### config.mk
export PLATFORM = ihp-sg13g2
export DESIGN_NAME = mem_access_ctrl
export DESIGN_NICKNAME = d
export VERILOG_FILES = /design/src/rtl/mem_access_ctrl.sv
export SDC_FILE = /design/constraint.sdc
export NUM_CORES = 1
export LEC_CHECK = 0
export BUFFER_PORTS_ARGS = -buffer_cell sg13g2_buf_2
export CAP_MARGIN = 40
export CORE_MARGIN = 20
export CORE_UTILIZATION = 40
export DETAILED_ROUTE_END_ITERATION = 10
export HOLD_SLACK_MARGIN = 0.15
export PLACE_DENSITY_LB_ADDON = 0.25
export SLEW_MARGIN = 15
export SYNTH_ARGS = -nofsm -noshare
export SYNTH_HDL_FRONTEND = slang
export SYNTH_SLANG_ARGS = --single-unit
export TNS_END_PERCENT = 5
### constraint.sdc
create_clock -name clk -period 1.5 [get_ports clk]
set_clock_uncertainty 0.2 [all_clocks]
set_input_delay 0.075 -clock clk [delete_from_list [all_inputs] [get_ports clk]]
set_output_delay 0.075 -clock clk [all_outputs]
set_load 0.01 [all_outputs]
### src/rtl/mem_access_ctrl.sv
// Load/store unit bridging the execute stage to a valid/ready data memory (RV32 byte/half/word).
// Build option: define MISALIGN_SPLIT_EN to split word-crossing accesses into two transactions.
module mem_access_ctrl (
    input  logic        clk,
    input  logic        rst_n,
    input  logic        ReqValid,
    output logic        ReqReady,
    input  logic        ReqIsStore,
    input  logic [2:0]  ReqFunct,
    input  logic [31:0] ReqAddr,
    input  logic [31:0] ReqWData,
    output logic        MemReqValid,
    input  logic        MemReqReady,
    output logic [31:0] MemAddr,
    output logic [3:0]  MemWe,
    output logic [31:0] MemWData,
    input  logic        MemRespValid,
    input  logic [31:0] MemRespData,
    output logic        RespValid,
    output logic [31:0] RespData,
    output logic [2:0]  RespFunct,
    output logic        Stall,
    output logic        MisalignErr
);

    typedef enum logic [1:0] {
        IDLE,
        ISSUE,
        WAIT
    } state_e;

    state_e      state_q, state_d;
    logic        phase_q, phase_d;
    logic [31:0] addr_q, addr_d;
    logic [31:0] wdata_q, wdata_d;
    logic [2:0]  funct_q, funct_d;
    logic        store_q, store_d;
    logic [31:0] rdata0_q, rdata0_d;
    logic        resp_valid_q, resp_valid_d;
    logic [31:0] resp_data_q, resp_data_d;
    logic        misalign_q, misalign_d;

    function automatic logic [3:0] size_mask(input logic [1:0] sz);
        case (sz)
            2'b00:   size_mask = 4'b0001;
            2'b01:   size_mask = 4'b0011;
            default: size_mask = 4'b1111;
        endcase
    endfunction

`ifdef MISALIGN_SPLIT_EN
    function automatic logic crosses_word(input logic [1:0] sz, input logic [1:0] off);
        case (sz)
            2'b00:   crosses_word = 1'b0;
            2'b01:   crosses_word = (off == 2'd3);
            default: crosses_word = (off != 2'd0);
        endcase
    endfunction
`else
    function automatic logic is_misaligned(input logic [1:0] sz, input logic [1:0] off);
        case (sz)
            2'b00:   is_misaligned = 1'b0;
            2'b01:   is_misaligned = off[0];
            default: is_misaligned = (off != 2'd0);
        endcase
    endfunction
`endif

    logic [1:0]  off;
    logic [4:0]  sh;
    logic [7:0]  mask8;
    logic [63:0] wd64;
    logic [63:0] ld64;
    logic [31:0] ld_word;
    logic [31:0] ld_data;
    logic        crossing;
    logic        req_misalign;
    logic        issue;

    assign off  = addr_q[1:0];
    assign sh   = {off, 3'b000};
    // Both lane masks and lane data are formed as one double-word so the
    // phase-1 half is simply the spill-over of the phase-0 shift.
    assign mask8 = {4'b0000, size_mask(funct_q[1:0])} << off;
    assign wd64  = {32'd0, wdata_q} << sh;

`ifdef MISALIGN_SPLIT_EN
    assign crossing     = crosses_word(funct_q[1:0], off);
    assign req_misalign = 1'b0;
`else
    assign crossing     = 1'b0;
    assign req_misalign = is_misaligned(ReqFunct[1:0], ReqAddr[1:0]);
`endif

    assign ld64    = phase_q ? {MemRespData, rdata0_q} : {32'd0, MemRespData};
    assign ld_word = 32'(ld64 >> sh);

    always_comb begin
        case (funct_q[1:0])
            2'b00:   ld_data = {24'd0, ld_word[7:0]};
            2'b01:   ld_data = {16'd0, ld_word[15:0]};
            default: ld_data = ld_word;
        endcase
    end

    assign issue       = (state_q == ISSUE);
    assign ReqReady    = (state_q == IDLE);
    assign Stall       = ~ReqReady;
    assign MemReqValid = issue;
    assign MemAddr     = issue ? ({addr_q[31:2], 2'b00} + {29'd0, phase_q, 2'b00}) : '0;
    assign MemWe       = (issue && store_q) ? (phase_q ? mask8[7:4] : mask8[3:0]) : '0;
    assign MemWData    = (issue && store_q) ? (phase_q ? wd64[63:32] : wd64[31:0]) : '0;
    assign RespValid   = resp_valid_q;
    assign RespData    = resp_data_q;
    assign RespFunct   = funct_q;
    assign MisalignErr = misalign_q;

    always_comb begin
        state_d      = state_q;
        phase_d      = phase_q;
        addr_d       = addr_q;
        wdata_d      = wdata_q;
        funct_d      = funct_q;
        store_d      = store_q;
        rdata0_d     = rdata0_q;
        resp_valid_d = 1'b0;
        resp_data_d  = resp_data_q;
        misalign_d   = misalign_q;

        case (state_q)
            IDLE: begin
                if (ReqValid) begin
                    addr_d  = ReqAddr;
                    wdata_d = ReqWData;
                    funct_d = ReqFunct;
                    store_d = ReqIsStore;
                    phase_d = 1'b0;
                    if (req_misalign) begin
                        resp_valid_d = 1'b1;
                        resp_data_d  = '0;
                        misalign_d   = 1'b1;
                    end else begin
                        state_d = ISSUE;
                    end
                end
            end
            ISSUE: begin
                if (MemReqReady) begin
                    if (!store_q) begin
                        state_d = WAIT;
                    end else if (crossing && !phase_q) begin
                        phase_d = 1'b1;
                    end else begin
                        resp_valid_d = 1'b1;
                        resp_data_d  = '0;
                        misalign_d   = 1'b0;
                        phase_d      = 1'b0;
                        state_d      = IDLE;
                    end
                end
            end
            WAIT: begin
                if (MemRespValid) begin
                    if (crossing && !phase_q) begin
                        rdata0_d = MemRespData;
                        phase_d  = 1'b1;
                        state_d  = ISSUE;
                    end else begin
                        resp_valid_d = 1'b1;
                        resp_data_d  = ld_data;
                        misalign_d   = 1'b0;
                        phase_d      = 1'b0;
                        state_d      = IDLE;
                    end
                end
            end
            default: state_d = IDLE;
        endcase
    end

    always_ff @(posedge clk or negedge rst_n) begin
        if (!rst_n) begin
            state_q      <= IDLE;
            phase_q      <= 1'b0;
            addr_q       <= '0;
            wdata_q      <= '0;
            funct_q      <= '0;
            store_q      <= 1'b0;
            rdata0_q     <= '0;
            resp_valid_q <= 1'b0;
            resp_data_q  <= '0;
            misalign_q   <= 1'b0;
        end else begin
            state_q      <= state_d;
            phase_q      <= phase_d;
            addr_q       <= addr_d;
            wdata_q      <= wdata_d;
            funct_q      <= funct_d;
            store_q      <= store_d;
            rdata0_q     <= rdata0_d;
            resp_valid_q <= resp_valid_d;
            resp_data_q  <= resp_data_d;
            misalign_q   <= misalign_d;
        end
    end

endmodule

Word level (Yosys, flattened, before mapping)
Index checks and enable logic that the tools add are counted.

cells by class
  add/subtract/negate cells = 1
  equality and inequality tests = 10
  shift-type cells = 3
  muxes and demuxes = 35
  bitwise operators = 1
  reductions and logical operators = 10

operators with widths
  cell                                           number
  two-way mux 32 bit                             8
  one-hot mux 32 bit (3 select lines)            1
  two-way mux 64 bit                             1
  one-hot mux 32 bit (2 select lines)            1
  left shift 32 x 5 -> 64 bit                    1
  right shift 64 x 5 -> 32 bit                   1
  adder 32 x 3 -> 32 bit                         1
  two-way mux 1 bit                              11
  two-way mux 2 bit                              5
  != test 2 bit, second input constant           5
  one-hot mux 1 bit (3 select lines)             3
  two-way mux 4 bit                              2
  one-hot mux 4 bit (2 select lines)             1
  left shift 4 x 2 -> 8 bit                      1
  == test 2 x 1 -> 1 bit, second input constant  3
  logical NOT 2 bit                              3
  one-hot mux 2 bit (3 select lines)             1
  AND reduction 6 bit                            1
  AND reduction 5 bit                            1
  AND reduction 4 bit                            1
  nonzero test 3 bit                             1
  == test 2 bit, second input constant           1
  != test 2 x 1 -> 1 bit, second input constant  1
  one-hot mux 1 bit (2 select lines)             1
  4 further kinds                                4

word-level totals
  register bits = 105
  output and inout port bits = 108

Longest topological paths before layout
  depth in word-level cells = 5
  depth in mapped cells = 7

Worst setup path after synthesis
OpenSTA, ideal clock, no wires.

  kind = reg2reg
  start = register state_q[1]
  end = register resp_data_q[10] (netlist: RespData[10])
  library setup time = 0.122 ns
  arrival time = 0.970 ns
  path slack = 0.209 ns
  cell stages (with the launch flop) = 8
  period minus slack after synthesis = 1.291 ns
  cell sequence = dfrbpq_1 > buf_16 > or2_2 > inv_2 > a221oi_1 > buf_4 > buf_8 > mux2_1

on the way
  word-level cells in the longest chain between the ends = 3
  elaborated cells between the ends (all ways) = 11

RTL lines
  what                                                      line  RTL
  start, declared                                           32    state_e state_q, state_d;
  start signal, assigned                                    194   state_q <= state_d;
  logical NOT 2 bit *                                       -
  via ReqReady                                              7     output logic ReqReady,
  != test 2 x 1 -> 1 bit (no line) (tied with other cells)  -
  AND reduction 6 bit (no line)                             -
  end signal, assigned                                      202   resp_data_q <= resp_data_d;
  end, declared                                             40    logic [31:0] resp_data_q, resp_data_d;

Mark *: on every way through the listed nets, which the timed path passes. The rest lies on a longest branch.
A chain may end at the register's enable or synchronous reset.

Worst setup path after layout
  start = register state_q[1]
  end = output port MemWData[17]

on the way
  word-level cells in the longest chain between the ends = 3

RTL lines
  what                    line  RTL
  == test 2 x 1 -> 1 bit  106   assign issue = (state_q == ISSUE);
  logical AND 1 bit       112   assign MemWData = (issue && store_q) ? (phase_q ? wd64[63:32] : wd64[31:0]) : '0;
  two-way mux 32 bit      112
  end, declared           16    output logic [31:0] MemWData,

No other way between the ends.

==> out/results.txt <==
Run status -> complete, but fails checks
Failing checks -> fanout limit
Startpoint Class -> flop
Routed length per instance -> 30.16 um
Vias -> 5541
Arrival @ worst endpoint -> 1.21 ns
TritonCTS clock tree -> built
ANT cells -> 0
Synth Area per Inst -> 20.40 um^2
Share of the synthesized area in the top cell type -> 0.5183
Initial antenna violation count -> 0
Max-fanout violation count -> 1
CTS clk-pin slew, worst paths -> 0.03 ns
CP endpoint kind -> output port
First-pass GRT wire length -> 40.56 mm
Mapped Cells -> 482
Die Y -> 196.8 um
Vias in the first global route -> 5458
Core Util, Final -> 0.7035
F_max -> 0.6739 GHz
Final Power -> 13.96 mW
Post-DP Area -> 11920 um^2
Warning count from the yosys run -> 1
Min-delay worst type -> reg -> reg
Register bit total from synthesis -> 104
Fin. Hold Viols -> 0
XOR/XNOR Fraction of Synth Area -> 0
Critical setup path kind -> reg -> out
Register area share after synthesis -> 0.5183
Crit path time final -> 1.484 ns
Cell variety after synth -> 31
Largest family of logic cells by synthesized area -> multiplexers
Clk Latency, worst-skew pair -> 0.29 ns
Simple-gate area share of the yosys netlist -> 0.1189
Final Max Tran Viols -> 0
Fraction of layout instances using a drive strength above 1 -> 0.2902
Post-Syn Area -> 9830 um^2
Setup-violating endpoint count in the final report -> 0
Drt drc -> 0
CP max FO -> 7
Multiplexer area fraction after synthesis -> 0.2381
GP Congestion -> 0.5956
CTS root buf -> buf_8
Slew headroom -> 0.8510
Slowest-stage cell, CP -> dfrbpq_2
H-tree levels -> 4
Cells along the critical path -> nand3b_1 > buf_4 > nor2_2 > buf_8 > buf_2 > a22oi_1 > a21oi_1 > buf_2
Drt total wl -> 29.83 mm
TAP cells -> 0
Reg2reg path depth -> 6
Initial Util -> 0.4155
WP data required -> 1.22 ns
Number of port buffers -> 210
VDD IR max -> 14.47 mV
Synth top area cells -> dfrbpq_1, mux2_1, and2_1
Max incr delay on CP -> 0.18 ns
Tightest Pin Transition -> 0.3735 ns
Hold depth -> 1
Area leader, netlist -> dfrbpq_1
Routed Antenna Nets -> 0
Nets -> 1088
IO Count -> 213
Post-DP HPWL -> 19.84 mm
Compound-Gate Fraction of Synth Area -> 0.06396
Die Span X -> 196.8 um
RSZ-0062 raised after global routing -> true
Core area -> 23660 um^2
Design area -> 16640 um^2
Die area -> 38720 um^2
Pwr per Cell Area -> 839.0 nW/um^2
Leak pwr -> 641.9 nW
DR vias/cell -> 5.603
Area growth from synthesis to layout -> 69.31%
Most frequent CP cell -> buf_2
Final period util -> 0.9892
All-Layer GR Usage -> 0.09204
Max-cap violation count -> 0
# clock sinks -> 104
DRT Pass-1 Iters -> 4
Commonest non-fill, non-tap cell in the layout -> buf_2
Most frequent cells in the layout -> buf_2, dlygate4sd3_1, mux2_1, dfrbpq_1, and2_1
Clk buf depth -> 2
Row cnt -> 40
Number of DRC markers in iteration 0 -> 331
Num CTS Buffers -> 17
Largest net degree at the start of global routing -> 17
Gr ovfl total -> 0
cell usage after synthesis:
library cell and number:
and3_1 1, inv_2 1, a221oi_1 1, o21ai_1 8, a21oi_1 27, nand3_1 1, a21o_1 2, nor3_2 1
nor2b_2 1, tielo 1, nand2b_2 1, buf_8 5, nor2_2 3, inv_1 13, nor2b_1 4, nor3_1 9
or3_1 1, nand3b_1 1, nand2b_1 2, nor2_1 37, a22oi_1 25, nor4_2 1, buf_16 2, mux2_1 129
nand2_1 5, buf_1 14, or2_2 1, buf_2 11, buf_4 7, dfrbpq_1 104, and2_1 63
path summary, 6_finish.rpt:
| check | startpoint | to | slack [ns] |
|---|---|---|---|
| min in group asynchronous | rst_n | addr_q[15] | 0.37 |
| worst min-delay path | RespData[6] | RespData[6] | 0.12 |
| max in group asynchronous | rst_n | RespData[22] | 0.41 |
| worst max register to register | state_q[0] | wdata_q[18] | 0.08 |
| worst min register to register | RespData[6] | RespData[6] | 0.12 |
| worst max-delay path | state_q[1] | MemWData[17] | 0.02 |
timing repair:
item | in CTS | in global routing
endpoints found under the setup margin | 59 | 71
pin swaps | 4 | 14
hold buffers | 154 | 70
hold endpoints to repair | 147 | 103
setup buffers | 10 | 1
cloned | 0 | 0
gates resized for setup | 16 | 23
logic make-up (layout without fill, tap and decap cells):
group,count (synthesis),after routing
simple gates,132,132
mux,129,129
flops,104,104
compound gates,63,63
buf+inv,53,559
other cells,1,2
per-layer routing:
| layer | global-route usage | wire length, um |
|---|---|---|
| Metal2 | 0.2356 | 16640 |
| Metal3 | 0.1415 | 12480 |
| Metal4 | 0.001944 | 710 |
| Metal5 | 0 | 0 |
final cells by class:
| type | count | area, um^2 |
|---|---|---|
| Fill cell | 935 | 7016 |
| Timing Repair Buffer | 520 | 6499 |
| Sequential cell | 104 | 5104 |
| Multi-Input combinational cell | 324 | 4153 |
| Clock buffer | 17 | 749.3 |
| Inverter | 14 | 79.83 |
| Clock inverter | 8 | 43.55 |
| Tie cell | 2 | 14.52 |
critical path, delay by kind of cell, from the launching register on:
kind                   cells  cell delay (ns)
AO/OA/AOI/OAI              2             0.16
buffers and inverters      4             0.39
flip-flops                 1             0.18
AND/OR/NAND/NOR            2             0.17
registers in the layout (all words and copies together), names as in the netlist:
name	flops
state_q	2
RespValid	1
RespData	32
RespFunct	3
addr_q	32
store_q	1
MisalignErr	1
wdata_q	32
power by group:
part / switching, mW / total, mW / internal (mW)
Combinational: 2.19 / 5.62 / 3.43
Sequential: 0.535 / 5.91 / 5.37
Clock: 0.826 / 2.44 / 1.61
Total: 3.55 / 14.0 / 10.4
per-stage QoR:
| step | hold slack (ns) | cells | TNS [ns] | setup WS (ns) |
|---|---|---|---|---|
| after global placement | 0.05230 | 729 | 0 | 0.09072 |
| after detailed placement | 0.05258 | 729 | 0 | 0.05926 |
| after CTS | -0.03774 | 918 | 0 | 0.00007139 |
| after global routing | 0.1482 | 989 | -0.7875 | -0.05434 |
| final | 0.1215 | 989 | 0 | 0.01620 |
| after floorplan | -0.02943 | 483 | 0 | 0.2086 |
Power figures use the tool's default switching activity.
